This run uses the IHP SG13G2 PDK with a modified .lib file. The gates' delay, capacitance and power values were changed, so the results differ from those of the original IHP SG13G2. The other PDK files (.lef, .gds, wire RC) are unchanged.

[config.mk]
export PLATFORM = ihp-sg13g2
export DESIGN_NAME = decode_stage
export DESIGN_NICKNAME = d
export VERILOG_FILES = /design/src/rtl/decode_stage_pkg.sv /design/src/rtl/decode_stage_regfile.sv /design/src/rtl/decode_stage.sv
export SDC_FILE = /design/constraint.sdc
export NUM_CORES = 1
export LEC_CHECK = 0
export ABC_AREA = 0
export BUFFER_PORTS_ARGS = -buffer_cell sg13g2_buf_2
export CORE_MARGIN = 18
export CORE_UTILIZATION = 63
export CTS_BUF_LIST = sg13g2_buf_4 sg13g2_buf_8
export DETAILED_ROUTE_END_ITERATION = 6
export LIB_FILES = /design/modified/sg13g2_stdcell_typ_1p20V_25C.lib
export PLACE_DENSITY = 0.88
export SYNTH_ARGS = -nofsm -noshare
export SYNTH_HDL_FRONTEND = slang
export SYNTH_HIERARCHICAL = 1
export SYNTH_SLANG_ARGS = --single-unit
[constraint.sdc]
create_clock -name i_clk_d -period 1.65 [get_ports i_clk_d]
set_clock_uncertainty 0.1 [all_clocks]
set_input_delay 0.2475 -clock i_clk_d [delete_from_list [all_inputs] [get_ports i_clk_d]]
set_output_delay 0.2475 -clock i_clk_d [all_outputs]
set_load 0.1 [all_outputs]
[src/rtl/decode_stage_pkg.sv]
// Shared VeSPA decode definitions: opcodes, IR field positions and decode FSM states.
package decode_stage_pkg;

    localparam logic [4:0] OP_NOP = 5'd0;
    localparam logic [4:0] OP_ADD = 5'd1;
    localparam logic [4:0] OP_SUB = 5'd2;
    localparam logic [4:0] OP_OR  = 5'd3;
    localparam logic [4:0] OP_AND = 5'd4;
    localparam logic [4:0] OP_NOT = 5'd5;
    localparam logic [4:0] OP_XOR = 5'd6;
    localparam logic [4:0] OP_CMP = 5'd7;
    localparam logic [4:0] OP_BXX = 5'd8;
    localparam logic [4:0] OP_JMP = 5'd9;
    localparam logic [4:0] OP_LD  = 5'd10;
    localparam logic [4:0] OP_LDI = 5'd11;
    localparam logic [4:0] OP_LDX = 5'd12;
    localparam logic [4:0] OP_ST  = 5'd13;
    localparam logic [4:0] OP_STX = 5'd14;
    localparam logic [4:0] OP_HLT = 5'd31;

    localparam int OPC_LSB    = 27;
    localparam int RDST_LSB   = 22;
    localparam int COND_LSB   = 23;
    localparam int RS1_LSB    = 17;
    localparam int IMMSEL_BIT = 16;
    localparam int RS2_LSB    = 11;

    typedef enum logic {
        ST_RUN  = 1'b0,
        ST_HALT = 1'b1
    } state_e;

endpackage

[src/rtl/decode_stage_regfile.sv]
// Register file: two asynchronous read ports, one synchronous write port, no reset.
module decode_stage_regfile #(
    parameter int DW   = 32,
    parameter int NREG = 32,
    parameter int AW   = $clog2(NREG)
) (
    input  logic          i_clk,
    input  logic          i_we,
    input  logic [AW-1:0] i_waddr,
    input  logic [DW-1:0] i_wdata,
    input  logic [AW-1:0] i_raddr1,
    input  logic [AW-1:0] i_raddr2,
    output logic [DW-1:0] o_rdata1,
    output logic [DW-1:0] o_rdata2
);

    logic [DW-1:0] mem_q [NREG];

    always_ff @(posedge i_clk) begin
        if (i_we) begin
            mem_q[i_waddr] <= i_wdata;
        end
    end

    assign o_rdata1 = mem_q[i_raddr1];
    assign o_rdata2 = mem_q[i_raddr2];

endmodule

[src/rtl/decode_stage.sv]
// VeSPA decode stage: field split, operand read, immediate extension, output register and HLT FSM.
// Optional macro DECODE_WB_BYPASS_EN forwards same-cycle writeback data into the operands.
module decode_stage
    import decode_stage_pkg::*;
#(
    parameter int DW   = 32,
    parameter int NREG = 32,
    parameter int PC_W = 32
) (
    input  logic            i_clk_d,
    input  logic            i_rst_d,
    input  logic [PC_W-1:0] i_PC_d,
    input  logic [31:0]     i_IR_d,
    input  logic            i_valid_d,
    input  logic            i_stall_d,
    input  logic            i_flush_d,
    input  logic            i_wb_en_d,
    input  logic [4:0]      i_wb_addr_d,
    input  logic [DW-1:0]   i_wb_data_d,
    output logic [PC_W-1:0] o_PC_d,
    output logic [4:0]      o_opcode_d,
    output logic [4:0]      o_rdst_d,
    output logic [3:0]      o_cond_d,
    output logic [DW-1:0]   o_op1_d,
    output logic [DW-1:0]   o_op2_d,
    output logic [DW-1:0]   o_imm_d,
    output logic            o_valid_d,
    output logic            o_halt_d
);

    function automatic logic [DW-1:0] sext16(input logic signed [15:0] v);
        return DW'(v);
    endfunction

    function automatic logic [DW-1:0] sext17(input logic signed [16:0] v);
        return DW'(v);
    endfunction

    function automatic logic [DW-1:0] sext22(input logic signed [21:0] v);
        return DW'(v);
    endfunction

    function automatic logic [DW-1:0] sext23(input logic signed [22:0] v);
        return DW'(v);
    endfunction

    logic [4:0]    opcode, rdst, rs1, rs2;
    logic [3:0]    cond;
    logic [DW-1:0] rd1, rd2, op1_src, op2_reg, op2_dec, imm_dec;

    assign opcode = i_IR_d[OPC_LSB +: 5];
    assign rdst   = i_IR_d[RDST_LSB +: 5];
    assign cond   = i_IR_d[COND_LSB +: 4];
    assign rs1    = i_IR_d[RS1_LSB +: 5];
    assign rs2    = i_IR_d[RS2_LSB +: 5];

    decode_stage_regfile #(.DW(DW), .NREG(NREG), .AW(5)) u_regfile (
        .i_clk    (i_clk_d),
        .i_we     (i_wb_en_d),
        .i_waddr  (i_wb_addr_d),
        .i_wdata  (i_wb_data_d),
        .i_raddr1 (rs1),
        .i_raddr2 (rs2),
        .o_rdata1 (rd1),
        .o_rdata2 (rd2)
    );

`ifdef DECODE_WB_BYPASS_EN
    assign op1_src = (i_wb_en_d && (i_wb_addr_d == rs1)) ? i_wb_data_d : rd1;
    assign op2_reg = (i_wb_en_d && (i_wb_addr_d == rs2)) ? i_wb_data_d : rd2;
`else
    assign op1_src = rd1;
    assign op2_reg = rd2;
`endif

    always_comb begin
        op2_dec = i_IR_d[IMMSEL_BIT] ? sext16(i_IR_d[15:0]) : op2_reg;
        imm_dec = '0;
        case (opcode)
            OP_LD, OP_ST:   imm_dec = DW'(i_IR_d[21:0]);
            OP_LDI:         imm_dec = sext22(i_IR_d[21:0]);
            OP_LDX, OP_STX: imm_dec = sext17(i_IR_d[16:0]);
            OP_BXX:         imm_dec = sext23(i_IR_d[22:0]);
            OP_JMP:         imm_dec = sext16(i_IR_d[15:0]);
            default:        imm_dec = '0;
        endcase
    end

    state_e          state_q, state_d;
    logic [PC_W-1:0] pc_q, pc_d;
    logic [4:0]      opcode_q, opcode_d, rdst_q, rdst_d;
    logic [3:0]      cond_q, cond_d;
    logic [DW-1:0]   op1_q, op1_d, op2_q, op2_d, imm_q, imm_d;
    logic            valid_q, valid_d, halt_q, halt_d;

    // Priority below reset: halt > stall > flush > load.
    always_comb begin
        state_d  = state_q;
        pc_d     = pc_q;
        opcode_d = opcode_q;
        rdst_d   = rdst_q;
        cond_d   = cond_q;
        op1_d    = op1_q;
        op2_d    = op2_q;
        imm_d    = imm_q;
        valid_d  = valid_q;
        halt_d   = halt_q;
        if (state_q == ST_HALT) begin
            valid_d = 1'b0;
            halt_d  = 1'b1;
        end else if (!i_stall_d) begin
            if (i_flush_d || !i_valid_d) begin
                valid_d = 1'b0;
            end else begin
                pc_d     = i_PC_d;
                opcode_d = opcode;
                rdst_d   = rdst;
                cond_d   = cond;
                op1_d    = op1_src;
                op2_d    = op2_dec;
                imm_d    = imm_dec;
                valid_d  = 1'b1;
                if (opcode == OP_HLT) begin
                    state_d = ST_HALT;
                    halt_d  = 1'b1;
                    valid_d = 1'b0;
                end
            end
        end
    end

    always_ff @(posedge i_clk_d) begin
        if (i_rst_d) begin
            state_q  <= ST_RUN;
            pc_q     <= '0;
            opcode_q <= '0;
            rdst_q   <= '0;
            cond_q   <= '0;
            op1_q    <= '0;
            op2_q    <= '0;
            imm_q    <= '0;
            valid_q  <= 1'b0;
            halt_q   <= 1'b0;
        end else begin
            state_q  <= state_d;
            pc_q     <= pc_d;
            opcode_q <= opcode_d;
            rdst_q   <= rdst_d;
            cond_q   <= cond_d;
            op1_q    <= op1_d;
            op2_q    <= op2_d;
            imm_q    <= imm_d;
            valid_q  <= valid_d;
            halt_q   <= halt_d;
        end
    end

    assign o_PC_d     = pc_q;
    assign o_opcode_d = opcode_q;
    assign o_rdst_d   = rdst_q;
    assign o_cond_d   = cond_q;
    assign o_op1_d    = op1_q;
    assign o_op2_d    = op2_q;
    assign o_imm_d    = imm_q;
    assign o_valid_d  = valid_q;
    assign o_halt_d   = halt_q;

endmodule
[ihp-sg13g2_excerpts/config.mk]
# Some lines of ihp-sg13g2/config.mk
# A value set with ?= is a default, which the design's own settings replace.
export DONT_USE_CELLS += \
sg13g2_lgcp_1 \
sg13g2_sighold \
sg13g2_slgcp_1 \
sg13g2_dfrbp_2
export IO_PLACER_V ?= Metal2
export IO_PLACER_H ?= Metal3
export MIN_ROUTING_LAYER    ?= Metal2
export MAX_ROUTING_LAYER    ?= Metal5
[ihp-sg13g2_excerpts/tech.lef]
# Some lines of ihp-sg13g2/lef/sg13g2_tech.lef
LAYER Metal2
  TYPE ROUTING ;
  DIRECTION VERTICAL ;
  PITCH 0.48 ;
  WIDTH 0.20 ;
END Metal2
LAYER Metal3
  TYPE ROUTING ;
  DIRECTION HORIZONTAL ;
  PITCH 0.42 ;
  WIDTH 0.20 ;
END Metal3
LAYER Metal4
  TYPE ROUTING ;
  DIRECTION VERTICAL ;
  PITCH 0.48 ;
  WIDTH 0.20 ;
END Metal4
LAYER Metal5
  TYPE ROUTING ;
  DIRECTION HORIZONTAL ;
  PITCH 0.42 ;
  WIDTH 0.20 ;
END Metal5
# Some lines of ihp-sg13g2/lef/sg13g2_stdcell.lef
SITE CoreSite
  CLASS CORE ;
  SIZE 0.48 BY 3.78 ;
END CoreSite
[ihp-sg13g2_excerpts/setRC.tcl]
# Some lines of ihp-sg13g2/setRC.tcl
# kohm/um and pF/um, for estimates until the routed wires are extracted.
set_layer_rc -layer Metal2 -resistance 2.53519E-03 -capacitance 1.69121E-04
set_layer_rc -layer Metal3 -resistance 1.54329E-03 -capacitance 1.82832E-04
set_layer_rc -layer Metal4 -resistance 6.31424E-04 -capacitance 1.66454E-04
set_layer_rc -layer Metal5 -resistance 6.84051E-04 -capacitance 8.57431E-05
set_wire_rc -signal -resistance 2.07259E-03 -capacitance 1.73072E-04
set_wire_rc -clock -resistance 2.48603E-03 -capacitance 1.44812E-04
[ihp-sg13g2_excerpts/modified/cells.lib]
/* Modified .lib (not the original IHP SG13G2 values) */
/* An excerpt, not the whole library; the values are the modified ones that the flow read. Cells:
   for some kinds of gate, the type with the most instances after synthesis of the first run. It
   also covers part of the worst setup path after layout of the first run. Delay tables are given
   for some arcs of that path, cut to the rows and columns near its slews and loads. Where several
   tables fit an arc's edges, the slowest sets its delay; tables that set no delay on this path are
   left out. Further tables are examples, with their first few index points only. Everything else is
   left out. */
/* /design/modified/sg13g2_stdcell_typ_1p20V_25C.lib (modified) */
library (sg13g2_stdcell_typ_1p20V_25C) {
  delay_model : table_lookup;
  capacitive_load_unit (1,pf);
  leakage_power_unit : "1pW";
  time_unit : "1ns";
  voltage_unit : "1V";
  nom_voltage : 1.2;
  power_lut_template (POWER_7x7ds1) {
    variable_1 : input_transition_time;
    variable_2 : total_output_net_capacitance;
  }
  lu_table_template (TIMING_DELAY_7x7ds1) {
    variable_1 : input_net_transition;
    variable_2 : total_output_net_capacitance;
  }
  power_lut_template (passive_POWER_7x1ds1) {
    variable_1 : input_transition_time;
  }
  cell (sg13g2_a21oi_1) {
    area : 9.072;
    cell_leakage_power : 152.254;
    pin (Y) {
      direction : "output";
      function : "!((A1*A2)+B1)";
      max_capacitance : 0.3;
    }
    pin (A1) {
      direction : "input";
      capacitance : 0.00394824;
    }
    pin (A2) {
      direction : "input";
      capacitance : 0.00399483;
    }
    pin (B1) {
      direction : "input";
      capacitance : 0.00377056;
    }
  }
  cell (sg13g2_a221oi_1) {
    area : 14.5152;
    pin (Y) {
      direction : "output";
      function : "!((A1*A2)+(B1*B2)+C1)";
      max_capacitance : 0.3;
      timing () {
        related_pin : "C1";
        timing_sense : negative_unate;
        timing_type : combinational;
        when : "(!A1 * !A2 * B1 * !B2)";
        cell_rise (TIMING_DELAY_7x7ds1) {
          index_1 ("0.0186, 0.0966, 0.174");
          index_2 ("0.0234, 0.039, 0.0648");
          values ( \
            "0.214212, 0.321195, 0.497559", \
            "0.244569, 0.352021, 0.529335", \
            "0.274712, 0.382055, 0.558814" \
          );
        }
      }
    }
    pin (A1) {
      direction : "input";
      capacitance : 0.00388618;
    }
    pin (A2) {
      direction : "input";
      capacitance : 0.00393324;
    }
    pin (B1) {
      direction : "input";
      capacitance : 0.00383113;
    }
    pin (B2) {
      direction : "input";
      capacitance : 0.00395697;
    }
    pin (C1) {
      direction : "input";
      capacitance : 0.00374123;
    }
  }
  cell (sg13g2_and2_1) {
    area : 9.072;
    cell_leakage_power : 216.048;
    pin (X) {
      direction : "output";
      function : "(A*B)";
      max_capacitance : 0.3;
      timing () {
        related_pin : "A";
        timing_sense : positive_unate;
        timing_type : combinational;
        cell_rise (TIMING_DELAY_7x7ds1) {
          index_1 ("0.0186, 0.0966, 0.174");
          index_2 ("0.001, 0.0234, 0.039");
          values ( \
            "0.0629826, 0.128328, 0.169846", \
            "0.0935628, 0.159833, 0.201278", \
            "0.11363, 0.180685, 0.222346" \
          );
        }
      }
    }
    pin (A) {
      direction : "input";
      capacitance : 0.00315277;
    }
    pin (B) {
      direction : "input";
      capacitance : 0.00314479;
    }
  }
  cell (sg13g2_buf_1) {
    area : 7.2576;
    cell_leakage_power : 221.737;
    pin (X) {
      direction : "output";
      function : "A";
      max_capacitance : 0.3;
    }
    pin (A) {
      direction : "input";
      capacitance : 0.00244446;
    }
  }
  cell (sg13g2_buf_2) {
    area : 9.072;
    pin (X) {
      direction : "output";
      function : "A";
      max_capacitance : 0.6;
      timing () {
        related_pin : "A";
        timing_sense : positive_unate;
        timing_type : combinational;
        cell_rise (TIMING_DELAY_7x7ds1) {
          index_1 ("0.3294, 0.6408, 1.263");
          index_2 ("0.001, 0.0468, 0.078");
          values ( \
            "0.139041, 0.209042, 0.248237", \
            "0.182853, 0.261852, 0.300635", \
            "0.242142, 0.3353, 0.374841" \
          );
        }
      }
    }
    pin (A) {
      direction : "input";
      capacitance : 0.0028288;
    }
  }
  cell (sg13g2_dfrbpq_1) {
    area : 48.9888;
    cell_leakage_power : 479.885;
    pin (Q) {
      direction : "output";
      function : "IQ";
      max_capacitance : 0.3;
      timing () {
        related_pin : "CLK";
        timing_sense : non_unate;
        timing_type : rising_edge;
        cell_rise (TIMING_DELAY_7x7ds1) {
          index_1 ("0.0186, 0.0966, 0.174");
          index_2 ("0.001, 0.0234, 0.039");
          values ( \
            "0.184448, 0.261436, 0.312549", \
            "0.228782, 0.306448, 0.357698", \
            "0.259071, 0.336595, 0.387832" \
          );
        }
      }
    }
    pin (CLK) {
      direction : "input";
      capacitance : 0.00321283;
      internal_power () {
        rise_power (passive_POWER_7x1ds1) {
          index_1 ("0.0186, 0.0966, 0.174");
          values ( \
            "0.0142504, 0.013752, 0.0137861" \
          );
        }
      }
    }
    pin (D) {
      direction : "input";
      capacitance : 0.00164676;
    }
    pin (RESET_B) {
      direction : "input";
      capacitance : 0.00590053;
    }
    ff (IQ,IQN) {
      clear : "RESET_B'";
      clocked_on : "CLK";
      next_state : "D";
    }
  }
  cell (sg13g2_inv_1) {
    area : 5.4432;
    cell_leakage_power : 77.4939;
    pin (Y) {
      direction : "output";
      function : "!(A)";
      max_capacitance : 0.3;
      timing () {
        related_pin : "A";
        timing_sense : negative_unate;
        timing_type : combinational;
        cell_rise (TIMING_DELAY_7x7ds1) {
          index_1 ("0.0186, 0.0966");
          index_2 ("0.001, 0.0234");
          values ( \
            "0.0248833, 0.102725", \
            "0.0481984, 0.154129" \
          );
        }
      }
    }
    pin (A) {
      direction : "input";
      capacitance : 0.0031542;
    }
  }
  cell (sg13g2_mux2_1) {
    area : 18.144;
    cell_leakage_power : 426.166;
    pin (X) {
      direction : "output";
      function : "(!S*A0)+(S*A1)";
      max_capacitance : 0.3;
      timing () {
        related_pin : "A0";
        timing_sense : positive_unate;
        timing_type : combinational;
        cell_rise (TIMING_DELAY_7x7ds1) {
          index_1 ("0.0186, 0.0966, 0.174");
          index_2 ("0.001, 0.0234");
          values ( \
            "0.0552114, 0.104564", \
            "0.0800298, 0.129615", \
            "0.0969185, 0.147128" \
          );
        }
      }
      internal_power () {
        related_pin : "S";
        rise_power (POWER_7x7ds1) {
          index_1 ("0.0186, 0.0966, 0.174");
          index_2 ("0.001, 0.0234");
          values ( \
            "0.00726142, 0.0075659", \
            "0.00718834, 0.00747738", \
            "0.00716338, 0.00739578" \
          );
        }
      }
    }
    pin (A0) {
      direction : "input";
      capacitance : 0.00286397;
    }
    pin (A1) {
      direction : "input";
      capacitance : 0.00297115;
    }
    pin (S) {
      direction : "input";
      capacitance : 0.00520182;
    }
  }
  cell (sg13g2_nand2_1) {
    area : 7.2576;
    cell_leakage_power : 96.6823;
    pin (Y) {
      direction : "output";
      function : "!(A*B)";
      max_capacitance : 0.3;
      timing () {
        related_pin : "A";
        timing_sense : negative_unate;
        timing_type : combinational;
        cell_rise (TIMING_DELAY_7x7ds1) {
          index_1 ("0.0186, 0.0966, 0.174");
          index_2 ("0.001, 0.0234, 0.039");
          values ( \
            "0.0297606, 0.113787, 0.170426", \
            "0.0572543, 0.169662, 0.228321", \
            "0.0709749, 0.213933, 0.279599" \
          );
        }
      }
      internal_power () {
        related_pin : "B";
        rise_power (POWER_7x7ds1) {
          index_1 ("0.0186, 0.0966, 0.174");
          index_2 ("0.001, 0.0234");
          values ( \
            "0.00243605, 0.0026203", \
            "0.00224554, 0.0024503", \
            "0.00239083, 0.00237329" \
          );
        }
      }
    }
    pin (A) {
      direction : "input";
      capacitance : 0.00288593;
    }
    pin (B) {
      direction : "input";
      capacitance : 0.00297812;
    }
  }
  cell (sg13g2_nor2_1) {
    area : 7.2576;
    cell_leakage_power : 127.702;
    pin (Y) {
      direction : "output";
      function : "!(A+B)";
      max_capacitance : 0.3;
    }
    pin (A) {
      direction : "input";
      capacitance : 0.00325353;
    }
    pin (B) {
      direction : "input";
      capacitance : 0.00312339;
    }
  }
  cell (sg13g2_nor3_1) {
    area : 9.072;
    pin (Y) {
      direction : "output";
      function : "!(A+B+C)";
      max_capacitance : 0.3;
      timing () {
        related_pin : "C";
        timing_sense : negative_unate;
        timing_type : combinational;
        cell_fall (TIMING_DELAY_7x7ds1) {
          index_1 ("0.0186, 0.0966, 0.174");
          index_2 ("0.001, 0.0234");
          values ( \
            "0.0267278, 0.0821038", \
            "0.0531142, 0.133776", \
            "0.0669875, 0.172241" \
          );
        }
      }
    }
    pin (A) {
      direction : "input";
      capacitance : 0.00322175;
    }
    pin (B) {
      direction : "input";
      capacitance : 0.00323382;
    }
    pin (C) {
      direction : "input";
      capacitance : 0.00310167;
    }
  }
  cell (sg13g2_o21ai_1) {
    area : 9.072;
    cell_leakage_power : 184.894;
    pin (Y) {
      direction : "output";
      function : "!((A1+A2)*B1)";
      max_capacitance : 0.3;
      timing () {
        related_pin : "A1";
        timing_sense : negative_unate;
        timing_type : combinational;
        cell_rise (TIMING_DELAY_7x7ds1) {
          index_1 ("0.0186, 0.0966, 0.174");
          index_2 ("0.001, 0.0234, 0.039");
          values ( \
            "0.0815466, 0.272825, 0.4038", \
            "0.116325, 0.312359, 0.44368", \
            "0.138938, 0.346193, 0.477995" \
          );
        }
      }
    }
    pin (A1) {
      direction : "input";
      capacitance : 0.003911;
    }
    pin (A2) {
      direction : "input";
      capacitance : 0.0038751;
    }
    pin (B1) {
      direction : "input";
      capacitance : 0.00372317;
    }
  }
  cell (sg13g2_or2_1) {
    area : 9.072;
    cell_leakage_power : 218.3;
    pin (X) {
      direction : "output";
      function : "(A+B)";
      max_capacitance : 0.3;
    }
    pin (A) {
      direction : "input";
      capacitance : 0.00293781;
    }
    pin (B) {
      direction : "input";
      capacitance : 0.00273357;
    }
  }
  cell (sg13g2_or4_1) {
    area : 14.5152;
    pin (X) {
      direction : "output";
      function : "(A+B+C+D)";
      max_capacitance : 0.3;
      timing () {
        related_pin : "B";
        timing_sense : positive_unate;
        timing_type : combinational;
        cell_fall (TIMING_DELAY_7x7ds1) {
          index_1 ("0.0186, 0.0966");
          index_2 ("0.001, 0.0234");
          values ( \
            "0.203084, 0.300449", \
            "0.232793, 0.330334" \
          );
        }
      }
    }
    pin (A) {
      direction : "input";
      capacitance : 0.00307954;
    }
    pin (B) {
      direction : "input";
      capacitance : 0.00297161;
    }
    pin (C) {
      direction : "input";
      capacitance : 0.00293262;
    }
    pin (D) {
      direction : "input";
      capacitance : 0.00283493;
    }
  }
  cell (sg13g2_tiehi) {
    area : 7.2576;
    cell_leakage_power : 114.39;
    pin (L_HI) {
      direction : "output";
      function : "1";
    }
  }
}
Results with the modified .lib:
* The excerpt's cells in the synthesized netlist of the first run
Cells by type:
- dfrbpq_1 | count 1156, area 56631.1 um^2
- mux2_1 | count 1006, area 18252.9 um^2
- nand2_1 | count 191, area 1386.2 um^2
- buf_1 | count 166, area 1204.8 um^2
- a21oi_1 | count 119, area 1079.6 um^2
- nor2_1 | count 86, area 624.2 um^2
- buf_2 | count 62, area 562.5 um^2
- nor3_1 | count 46, area 417.3 um^2
- o21ai_1 | count 43, area 390.1 um^2
- inv_1 | count 32, area 174.2 um^2
- a221oi_1 | count 16, area 232.2 um^2
- and2_1 | count 14, area 127.0 um^2
- or2_1 | count 6, area 54.4 um^2
- or4_1 | count 2, area 29.0 um^2
- tiehi | count 2, area 14.5 um^2
- other types (15) | count 1122, area 33538.6 um^2
- total | count 4069, area 114718.5 um^2

* Slew, load and delay along the final worst setup path of the first run
Loads are pin plus wire capacitance. Wire resistance can move a delay away from a plain table lookup.
Start of the path: path type register -> register, launch clock arrival 0.4260 ns
Arcs:
- dfrbpq_1 | arc CLK->Q, transitions rise->rise, input wire delay 0.0000 ns, input transition 0.0324 ns, load 0.0192 pF, arc delay 0.2548 ns
- mux4_1 | arc A0->X, transitions rise->rise, input wire delay 0.0002 ns, input transition 0.1009 ns, load 0.0040 pF, arc delay 0.1298 ns
- nor3_1 | arc C->Y, transitions rise->fall, input wire delay 0.0000 ns, input transition 0.0273 ns, load 0.0117 pF, arc delay 0.0574 ns
- or4_1 | arc B->X, transitions fall->fall, input wire delay 0.0002 ns, input transition 0.0758 ns, load 0.0098 pF, arc delay 0.2629 ns
- a221oi_1 | arc C1->Y, transitions fall->rise, input wire delay 0.0001 ns, input transition 0.0694 ns, load 0.0241 pF, arc delay 0.2383 ns
- buf_2 | arc A->X, transitions rise->rise, input wire delay 0.0007 ns, input transition 0.3322 ns, load 0.0211 pF, arc delay 0.1701 ns
- mux2_1 | arc A0->X, transitions rise->rise, input wire delay 0.0006 ns, input transition 0.0566 ns, load 0.0060 pF, arc delay 0.0782 ns
- nor2_1 | arc B->Y, transitions rise->fall, input wire delay 0.0001 ns, input transition 0.0297 ns, load 0.0102 pF, arc delay 0.0533 ns
- nor3_2 | arc C->Y, transitions fall->rise, input wire delay 0.0002 ns, input transition 0.0601 ns, load 0.0086 pF, arc delay 0.1048 ns
At the end point: arrival 1.7777 ns, required time 1.8190 ns, path slack 0.0413 ns

Results with the modified .lib:
==> results of run 1 <==
## critical path, cell delays in order (launching register included)
cell,delay (ps)
dfrbpq_1,250
mux4_1,130
nor3_1,60
or4_1,260
a221oi_1,240
buf_2,170
mux2_1,80
nor2_1,50
nor3_2,100
## cells in the final DEF, fill, tap and decap left out, types with 91 or more instances in the layout
cell	n
dfrbpq_1	1156
tiehi	1156
mux2_1	1006
mux4_1	606
buf_2	391
buf_8	389
buf_1	358
nand2_1	191
a21oi_1	119
mux2_2	110
buf_4	91
## per-stage QoR
stage	hold slack, ps	power, mW	setup slack (ps)
after CTS	0.5251	86.32	94.60
final	74.64	87.14	41.26
after global placement	224.6	69.21	-192.0
after floorplan	212.8	66.61	209.8
after detailed placement	228.3	69.72	-253.0
after global routing	27.14	88.82	10.40
## worst paths after layout
kind	cells after the start	to	startpoint	slack, ps
hold reg to reg	1	u_regfile/mem_q[0][25]	u_regfile/mem_q[0][25]	240
setup / recovery	8	o_op2_d[4]	u_regfile/mem_q[18][4]	40
hold / removal	4	o_opcode_d[0]	i_IR_d[27]	70
setup reg to reg	8	o_op2_d[4]	u_regfile/mem_q[18][4]	40
## cell type report
class                   instances  area [sq um]  share of cell area
clock inverters                 2         14.52           0.0001088
repair buffers               1129         14100              0.1057
clock buffers                 209          4930             0.03693
tie cells                    1156          8390             0.06286
flip-flops and latches       1156         56630              0.4243
multi-input cells            2378         49230              0.3688
inverters                      32         176.0            0.001319
## repair_timing
action | in CTS | in global routing
hold buffers | 88 | 0
endpoints found under the setup margin | 0 | 4
hold endpoints to repair | 245 | 0
setup buffers | 0 | 0
gates resized for setup | 0 | 3
## routing by layer
layer   vias to the layer above  routed length (um)  global-route usage  part of all wire
Metal1                    19770                   -                   -                 -
Metal2                    20610              131400              0.3743              0.49
Metal3                     1860              117600              0.2477              0.44
Metal4                       26               17300             0.01614             0.065
Metal5                        -                 148                   0           0.00056
## power groups by stage
stage	sequential [mW]	combinational, mW	clock [mW]
after floorplan	59.5	7.09	0
after global placement	60.1	9.10	0
after detailed placement	60.3	9.38	0
after CTS	59.9	9.62	16.8
after global routing	60.4	10.5	17.9
final	60.1	9.92	17.1
## state kept, by name, indices dropped and copies added (netlist names)
signal / count
u_regfile/mem_q: 1024
o_PC_d: 32
o_op1_d: 32
o_op2_d: 32
o_imm_d: 23
o_opcode_d: 5
o_rdst_d: 5
o_halt_d: 1
o_valid_d: 1
state_q: 1
## kinds of logic (layout without fill, tap and decap cells)
group	count (synthesis)	count (layout)	synth area share
compound gates	193	193	0.01625
buf+inv	533	1372	0.07715
flops	1156	1156	0.4937
mux	1722	1722	0.3795
other cells	2	1156	0.0001265
simple gates	463	463	0.03329
==> summary.txt, run 1 <==
Power and ir drop
  – Pleak: 7360 nW
  – Sw Pwr: 15.46 mW
  – Cell-internal power: 71.68 mW
  – Reg power frac: 0.690
  – Clock power frac: 0.196
  – Power per cell area: 652.9 mW/mm^2
  – Max VDD drop: 13.68 mV
  – Comb pwr share: 0.114
  – Switching portion of total power: 0.1774

Die
  – TAP cells: 0
  – IO Count: 251
  – DIE HEIGHT: 462.7 um
  – Core Box Area: 0.1805 sq mm
  – Starting Density: 0.6357
  – Rows: 112
  – Die width: 462.7 um
  – Die area: 0.2141 sq mm

Yosys
  – Synthesized cell area: 0.1147 sq mm
  – Synth Instances: 4069
  – Commonest cells post-synth: dfrbpq_1 (1156), mux2_1 (1006), mux4_1 (606)
  – #FFs+latches synth: 1156
  – Count leader, synth: dfrbpq_1
  – Synth warnings: 4
  – Syn avg cell area: 28.19 sq um
  – Leading area contributor after synthesis: dfrbpq_1
  – Synth area leaders: dfrbpq_1 (49%), mux4_1 (20%), mux2_1 (16%)
  – Synth cell types: 30
  – Post-synthesis sequential area ratio: 0.4937
  – Top cell type's share of synthesized area: 0.4937
  – Main flop type after synthesis: dfrbpq_1

Clock tree
  – H-tree levels: 5
  – CTS tree: done
  – Root Buffer: buf_8
  – Worst-path clk slew: 40 ps
  – Cts bufs inserted: 194
  – Clk buf depth: 4
  – Clock sinks: 1156
  – Clock Latency Late Sink: 430 ps

Routing
  – Pre-Repair DR Iteration Count: 5
  – Drt total wl: 266400 um
  – Initial DRC Count: 3314
  – Via count: 42260
  – Residual DRC: 0
  – DR vias/cell: 6.972
  – WL/cell: 43.95 um
  – Antenna-violating nets left: 0

Layout
  – Final instance area: 0.1335 sq mm
  – Nets: 6154
  – Share of cells above drive strength 1: 0.1727
  – ANT cells: 0
  – Cell Count, Final, Fillers Out: 6062
  – Area grow syn2layout: 16.35%
  – Fillers: 6422
  – Final core occ: 0.7397

Worst setup path
  – Crit start category: register
  – Data required, critical path: 1820 ps
  – Crit Path Class: register to register
  – CP max FO: 3
  – Crit. End Element: register
  – Data arrival time of the worst path: 1780 ps

Place
  – Input/output buffers: 250
  – Placed Cells: 5763
  – Placed inst area: 0.1271 sq mm
  – HPWL after detailed placement: 193500 um
  – RePlAce Congestion: 0.5980

Global route
  – Tot GR Track Use: 0.1561
  – Pin count of the biggest net entering global routing: 17
  – Vias in the first global route: 43220
  – Initial antenna violation count: 2
  – Global-route wire length before repair: 380600 um
  – Grt ovf: 0

STA
  – TNS Setup: 0 ps
  – Min Tclk post-route: 1609 ps
  – Endpoints failing hold: 0
  – Max Transition Viols Final: 0
  – # setup viols final: 0
  – F_max: 621.6 MHz
  – Final period util: 0.9750
  – Max-fanout violation count: 1
  – Worst Tran Pin Value: 408.9 ps
  – RSZ-0062 raised after global routing: false
  – Max-slew headroom: 0.8369

Job
  – Max-cap viol count: 0

Hold path
  – Tightest Hold Check Type: primary input to register

Outcome
  – Status: finished with violations
  – Failing checks: max-fanout violations
Note: power is estimated with default switching activity, not from simulation.
==> inputs of run 2 (changes only) <==
- BUFFER_PORTS_ARGS: -buffer_cell sg13g2_buf_2 -> not set
- CORE_UTILIZATION: 63 -> 64
- DONT_BUFFER_PORTS: not set -> 1
- PLACE_DENSITY: 0.88 -> 0.93
Results with the modified .lib:
==> summary.txt, run 2 (synthesis results as in run 1) <==
Worst setup path
  – Crit path depth: 9 (+1)
  – Crit Path Class: register to register
  – Buf/Inv on CP: 1 (unchanged)
  – Worst reg2reg startpoint: u_regfile/mem_q[21][28]
  – Delay-heaviest family, CP: compound AO/OA/AOI/OAI gates
  – Crit-path max cell delay: 250 ps (about the same)
  – Critical path endpoint: o_op2_d[28]
  – End of the worst register-to-register path: o_op2_d[28]
  – Data required, critical path: 1820 ps (about the same)
  – CP max FO: 3 (unchanged)
  – Critical path, cell by cell: nand2b_1 -> o21ai_1 -> a221oi_1 -> a221oi_1 -> a221oi_1 -> inv_1 -> o21ai_1 -> nor2_1 -> nor3_1
  – Crit start category: register
  – Max stage delay cell, worst path: dfrbpq_2
  – R2R cell count: 9 (+1)
  – Crit. End Element: register
  – Reg-to-reg setup timing slack: -180 ps (-220 ps)
  – Data arrival time of the worst path: 2000 ps (+220 ps)
  – CP most frequent cell: a221oi_1
  – Critical Path Source: u_regfile/mem_q[21][28]

Place
  – HPWL after detailed placement: 158900 um (-18%)
  – Input/output buffers: 0 (-100%)
  – RePlAce Congestion: 0.4751 (-21%)
  – Placed inst area: 0.1188 sq mm (-6.5%)
  – Placed Cells: 5141 (-11%)
  – Pre-CTS WS: -566.6 ps (-313.6 ps)

Layout
  – Number of flip-flops under the largest register name: 1024 (unchanged)
  – Total area of sequential cells: 0.05664 sq mm (about the same)
  – Cell Count, Final, Fillers Out: 5606 (-7.5%)
  – Commonest non-fill, non-tap cell in the layout: tiehi
  – Area of the multi-input gates: 0.04943 sq mm (+0.40%)
  – Fillers: 6240 (-2.8%)
  – Most frequent cells in the layout: tiehi (1156), dfrbpq_1 (1153), mux2_1 (999), mux4_1 (606), buf_1 (387)
  – Area grow syn2layout: 10.39%
  – Share of cells above drive strength 1: 0.1132 (-0.05954)
  – Reg with most FFs: u_regfile/mem_q
  – Final instance area: 0.1266 sq mm (-5.1%)
  – Nets: 5695 (-7.5%)

Power and ir drop
  – Power per cell area: 683.2 mW/mm^2 (+4.6%)
  – Reg power frac: 0.697 (+0.007)
  – Pleak: 7630 nW (+3.7%)
  – Cell-internal power: 71.23 mW (-0.63%)
  – Switching portion of total power: 0.1767 (-0.0006786)
  – Sw Pwr: 15.29 mW (-1.1%)
  – Comb pwr share: 0.103 (-0.011)
  – Clock power frac: 0.199 (+0.003)
  – Max VDD drop: 11.06 mV (-19%)

Die
  – TAP cells: 0 (unchanged)
  – Die width: 459.4 um (-0.72%)
  – Core Box Area: 0.1774 sq mm (-1.7%)
  – IO Count: 251 (unchanged)
  – Rows: 111 (-0.89%)
  – Die area: 0.2110 sq mm (-1.4%)
  – DIE HEIGHT: 459.4 um (-0.72%)
  – Starting Density: 0.6466 (+0.01082)

Clock tree
  – H-tree levels: 5 (unchanged)
  – Clk buf depth: 4 (unchanged)
  – Worst-path clk slew: 40 ps (about the same)
  – Clock Latency Late Sink: 430 ps (about the same)
  – Cts bufs inserted: 194 (unchanged)
  – CTS tree: done
  – Clock sinks: 1156 (unchanged)
  – Root Buffer: buf_8

Global route
  – Global-route wire length before repair: 366700 um (-3.7%)
  – Pin count of the biggest net entering global routing: 260 (+243)
  – Initial antenna violation count: 5 (+3)
  – Vias in the first global route: 40780 (-5.6%)
  – Grt ovf: 0 (unchanged)
  – Tot GR Track Use: 0.1530 (-0.003189)

Routing
  – DR vias/cell: 7.731 (+11%)
  – Initial DRC Count: 4617 (+39%)
  – Residual DRC: 0 (unchanged)
  – Pre-Repair DR Iteration Count: 5 (unchanged)
  – Drt total wl: 281500 um (+5.7%)
  – WL/cell: 50.22 um (+14%)
  – Via count: 43340 (+2.5%)
  – Antenna-violating nets left: 0 (unchanged)

STA
  – Max-slew headroom: 0.7567 (-0.08027)
  – Hold Worst Slack: -196.0 ps (-270.6 ps)
  – Final period util: 1.109 (+0.1335)
  – Worst Tran Pin Value: 610.1 ps (+201.3 ps)
  – F_max: 546.7 MHz (-12%)
  – Max-fanout violation count: 3 (+2)
  – Min Tclk post-route: 1829 ps (+220.3 ps)
  – RSZ-0062 raised after global routing: true
  – TNS Setup: -285.6 ps (-285.6 ps)
  – # setup viols final: 3 (+3)
  – Endpoints failing hold: 114 (+114)
  – Max Transition Viols Final: 0 (unchanged)
  – Worst setup margin: -179.1 ps (-220.3 ps)

Outcome
  – Status: finished with violations
  – Failing checks: negative hold slack, max-fanout violations, negative setup slack

Hold path
  – Tightest Hold Check Type: primary input to register

Job
  – Max-cap viol count: 0 (unchanged)
## run 2: final cells by class
cell class,instances,area share
timing repair buffer,670,0.05551
inverter,32,0.001519
antenna,4,0.0001719
tie,1156,0.06625
multi-input combinational,2378,0.3903
clock buffer,209,0.03893
clock inverter,1,0.00008597
sequential,1156,0.4472
## run 2: power groups by stage
stage | logic, mW | registers [mW] | clock network, mW
2_1_floorplan | 7.09 | 59.5 | 0
4_1_cts | 8.41 | 59.9 | 16.7
3_5_place_dp | 7.92 | 60.3 | 0
5_1_grt | 9.72 | 60.6 | 18.0
6_report | 8.95 | 60.3 | 17.2
3_3_place_gp | 7.64 | 60.0 | 0
## run 2: worst register-to-register path: stages, from the launching register on
cell and delay, ps:
dfrbpq_2 250, nand2b_1 120, o21ai_1 130, a221oi_1 210
a221oi_1 120, a221oi_1 220, inv_1 130, o21ai_1 200
nor2_1 100, nor3_1 90
## run 2: worst min path at each step
| stage | to | slack (ps) | startpoint | cells after the start |
|---|---|---|---|---|
| finish | o_op1_d[31] | -200 | i_rst_d | 1 |
| global route | o_PC_d[14] | -270 | i_rst_d | 1 |
| CTS | o_PC_d[14] | -230 | i_rst_d | 1 |
| detailed placement | u_regfile/mem_q[4][0] | 230 | u_regfile/mem_q[4][0] | 1 |
| global placement | u_regfile/mem_q[25][3] | 220 | u_regfile/mem_q[25][3] | 1 |
| floorplan | u_regfile/mem_q[30][4] | 210 | u_regfile/mem_q[30][4] | 1 |
## run 2: repair_timing
| item | in CTS | in global routing |
|---|---|---|
| cloned | 0 | 1 |
| resized for setup | 5 | 76 |
| endpoints found under the hold margin | 1155 | 114 |
| hold buffers | 77 | 2 |
| setup endpoints to repair | 7 | 74 |
| pin swaps | 6 | 21 |
| setup buffers | 0 | 4 |
## run 2: metrics by stage
| stage | utilization | power (mW) |
|---|---|---|
| 6_report | 0.7137 | 86.52 |
| 5_1_grt | 0.7137 | 88.28 |
| 4_1_cts | 0.7046 | 85.06 |
| 3_5_place_dp | 0.6696 | 68.22 |
| 3_3_place_gp | 0.6696 | 67.66 |
| 2_1_floorplan | - | 66.61 |
## run 2: per-layer routing
metal   vias to the layer above  GRT usage  wire (um)
Metal5                        -  0.0003537       1160
Metal4                       88    0.01333      25720
Metal3                     2925     0.2414     119800
Metal2                    21520     0.3697     134900
Metal1                    18810          -          -
==> inputs of run 3 (changes only) <==
- MAX_ROUTING_LAYER: not set -> Metal4
Results with the modified .lib:
==> summary.txt, run 3 (synthesis results as in run 1) <==
Outcome
  – Status: finished with violations
  – Failing checks: negative hold slack, max-fanout violations, negative setup slack

Global route
  – Grt ovf: 0 (unchanged)
  – Pin count of the biggest net entering global routing: 260 (unchanged)
  – Vias in the first global route: 41100 (+0.77%)
  – Tot GR Track Use: 0.2107 (+0.05771)
  – Initial antenna violation count: 0 (-5)
  – Global-route wire length before repair: 369000 um (+0.63%)

Die
  – TAP cells: 0 (unchanged)
  – Die area: 0.2110 sq mm (unchanged)
  – Core Box Area: 0.1774 sq mm (unchanged)
  – Rows: 111 (unchanged)
  – Die width: 459.4 um (unchanged)
  – DIE HEIGHT: 459.4 um (unchanged)
  – Starting Density: 0.6466 (unchanged)
  – IO Count: 251 (unchanged)

STA
  – Endpoints failing hold: 113 (-0.88%)
  – Worst Tran Pin Value: 849.0 ps (+238.9 ps)
  – Max Transition Viols Final: 0 (unchanged)
  – Worst setup margin: -75.55 ps (+103.5 ps)
  – Max-fanout violation count: 5 (+2)
  – Final period util: 1.046 (-0.06274)
  – Hold Worst Slack: -194.9 ps (+1.035 ps)
  – F_max: 579.5 MHz (+6.0%)
  – Max-slew headroom: 0.6614 (-0.09527)
  – Min Tclk post-route: 1726 ps (-103.5 ps)
  – RSZ-0062 raised after global routing: true
  – # setup viols final: 2 (-1)
  – TNS Setup: -111.1 ps (+174.4 ps)

Layout
  – Final core occ: 0.7134 (about the same)
  – Share of cells above drive strength 1: 0.1098 (-0.003411)
  – Commonest non-fill, non-tap cell in the layout: tiehi
  – ANT cells: 0 (-4)
  – Reg with most FFs: u_regfile/mem_q
  – Number of flip-flops under the largest register name: 1024 (unchanged)
  – Area grow syn2layout: 10.34% (about the same)
  – Fillers: 6289 (+0.79%)
  – Nets: 5696 (+0.018%)
  – Most frequent cells in the layout: tiehi (1156), dfrbpq_1 (1154), mux2_1 (1000), mux4_1 (606), buf_1 (391)

Power and ir drop
  – Power per cell area: 679.8 mW/mm^2 (-0.51%)
  – Switching portion of total power: 0.1720 (-0.004707)
  – Pleak: 7617 nW (-0.17%)
  – Max VDD drop: 11.60 mV (+4.8%)
  – Reg power frac: 0.699 (+0.002)
  – Sw Pwr: 14.80 mW (-3.2%)
  – Cell-internal power: 71.24 mW (about the same)
  – Clock power frac: 0.199 (about the same)
  – Comb pwr share: 0.102 (about the same)

Clock tree
  – Clk buf depth: 4 (unchanged)
  – H-tree levels: 5 (unchanged)
  – Clock sinks: 1156 (unchanged)
  – CTS tree: done
  – Worst-path clk slew: 40 ps (about the same)
  – Root Buffer: buf_8
  – Clock Latency Late Sink: 430 ps (about the same)
  – Cts bufs inserted: 194 (unchanged)

Place
  – HPWL after detailed placement: 158900 um (unchanged)
  – RePlAce Congestion: 0.5975 (+26%)
  – Input/output buffers: 0 (unchanged)

Routing
  – WL/cell: 48.20 um (-4.0%)
  – Drt total wl: 270100 um (-4.1%)
  – Pre-Repair DR Iteration Count: 5 (unchanged)
  – Metal3 wire length: 118700 um (-0.87%)
  – Initial DRC Count: 3949 (-14%)
  – DR vias/cell: 7.579 (-2.0%)
  – Antenna-violating nets left: 0 (unchanged)
  – Max Used Layer: Metal4
  – Residual DRC: 0 (unchanged)
  – Metal2 WL: 130500 um (-3.3%)
  – WL Metal4: 20890 um (-19%)
  – Via count: 42460 (-2.0%)

Worst setup path
  – Crit start category: primary input
  – Data required, critical path: 1840 ps (+20 ps)
  – Crit Path Class: primary input to register
  – CP max FO: 4 (+1)
  – Crit. End Element: register
  – Data arrival time of the worst path: 1910 ps (-90 ps)

Hold path
  – Tightest Hold Check Type: primary input to register

Job
  – Max-cap viol count: 0 (unchanged)
[run 3: cell types whose count changed in the layout (fill, tap and decap cells not counted), moves of 3 or more]
cell / delta
nand2_1: +8
nand2_2: -8
buf_2: -5
a21oi_2: -3
buf_1: +4
antennanp: -4
a21oi_1: +3
[run 3: critical path, stage by stage]
cell,delay [ps]
dlygate4sd3_1,380
nor2b_2,170
nor2b_2,230
a22oi_1,80
dlygate4sd3_1,360
nor2b_1,80
dlygate4sd3_1,360
[run 3: worst paths after layout]
path,startpoint,cells after the start,slack [ps],end
max,i_stall_d,7,-80,o_valid_d
min,i_rst_d,1,-190,o_PC_d[14]
max reg2reg,u_regfile/mem_q[21][28],9,-40,o_op2_d[28]
min reg2reg,u_regfile/mem_q[17][11],1,240,u_regfile/mem_q[17][11]
[run 3: final cells by class]
| type | count | area (sq um) | share of cell area |
|---|---|---|---|
| tie cells | 1156 | 8390 | 0.06628 |
| clock inverters | 1 | 10.89 | 0.00008600 |
| clock buffers | 209 | 4930 | 0.03894 |
| flip-flops and latches | 1156 | 56630 | 0.4474 |
| multi-input cells | 2378 | 49370 | 0.3900 |
| inverters | 32 | 188.7 | 0.001491 |
| repair buffers | 671 | 7060 | 0.05577 |
[run 3: metal layers]
metal,track usage,vias to the layer above
Metal1,-,18790
Metal5,-,-
Metal2,0.3722,21220
Metal4,0.01063,0
Metal3,0.2418,2457
[run 3: repair_timing]
item                                   4_1_cts  5_1_grt
gates cloned                                 0        3
setup endpoints to repair                    7       72
hold buffers                                77        1
setup buffers                                0        3
resized for setup                            5       57
endpoints found under the hold margin     1155      112
pin swaps                                    6       20
[run 3: per-stage QoR]
| stage | total power, mW | area [sq um] | worst slack (ps) | instances | hold WS [ps] |
|---|---|---|---|---|---|
| floorplan | 66.61 | 123100 | 209.8 | 5223 | 212.8 |
| global placement | 67.66 | 118800 | -517.5 | 5141 | 225.0 |
| detailed placement | 68.22 | 118800 | -566.6 | 5141 | 228.7 |
| CTS | 85.06 | 125000 | -149.3 | 5428 | -231.9 |
| global route | 87.93 | 126600 | -956.8 | 5603 | -270.2 |
| finish | 86.05 | 126600 | -75.55 | 5603 | -194.9 |
[run 3: power by group through the flow]
stage | logic [mW] | clock network [mW] | registers [mW]
after floorplan | 7.09 | 0 | 59.5
after global placement | 7.64 | 0 | 60.0
after detailed placement | 7.92 | 0 | 60.3
after CTS | 8.41 | 16.7 | 59.9
after global routing | 9.64 | 17.8 | 60.5
final | 8.76 | 17.1 | 60.2
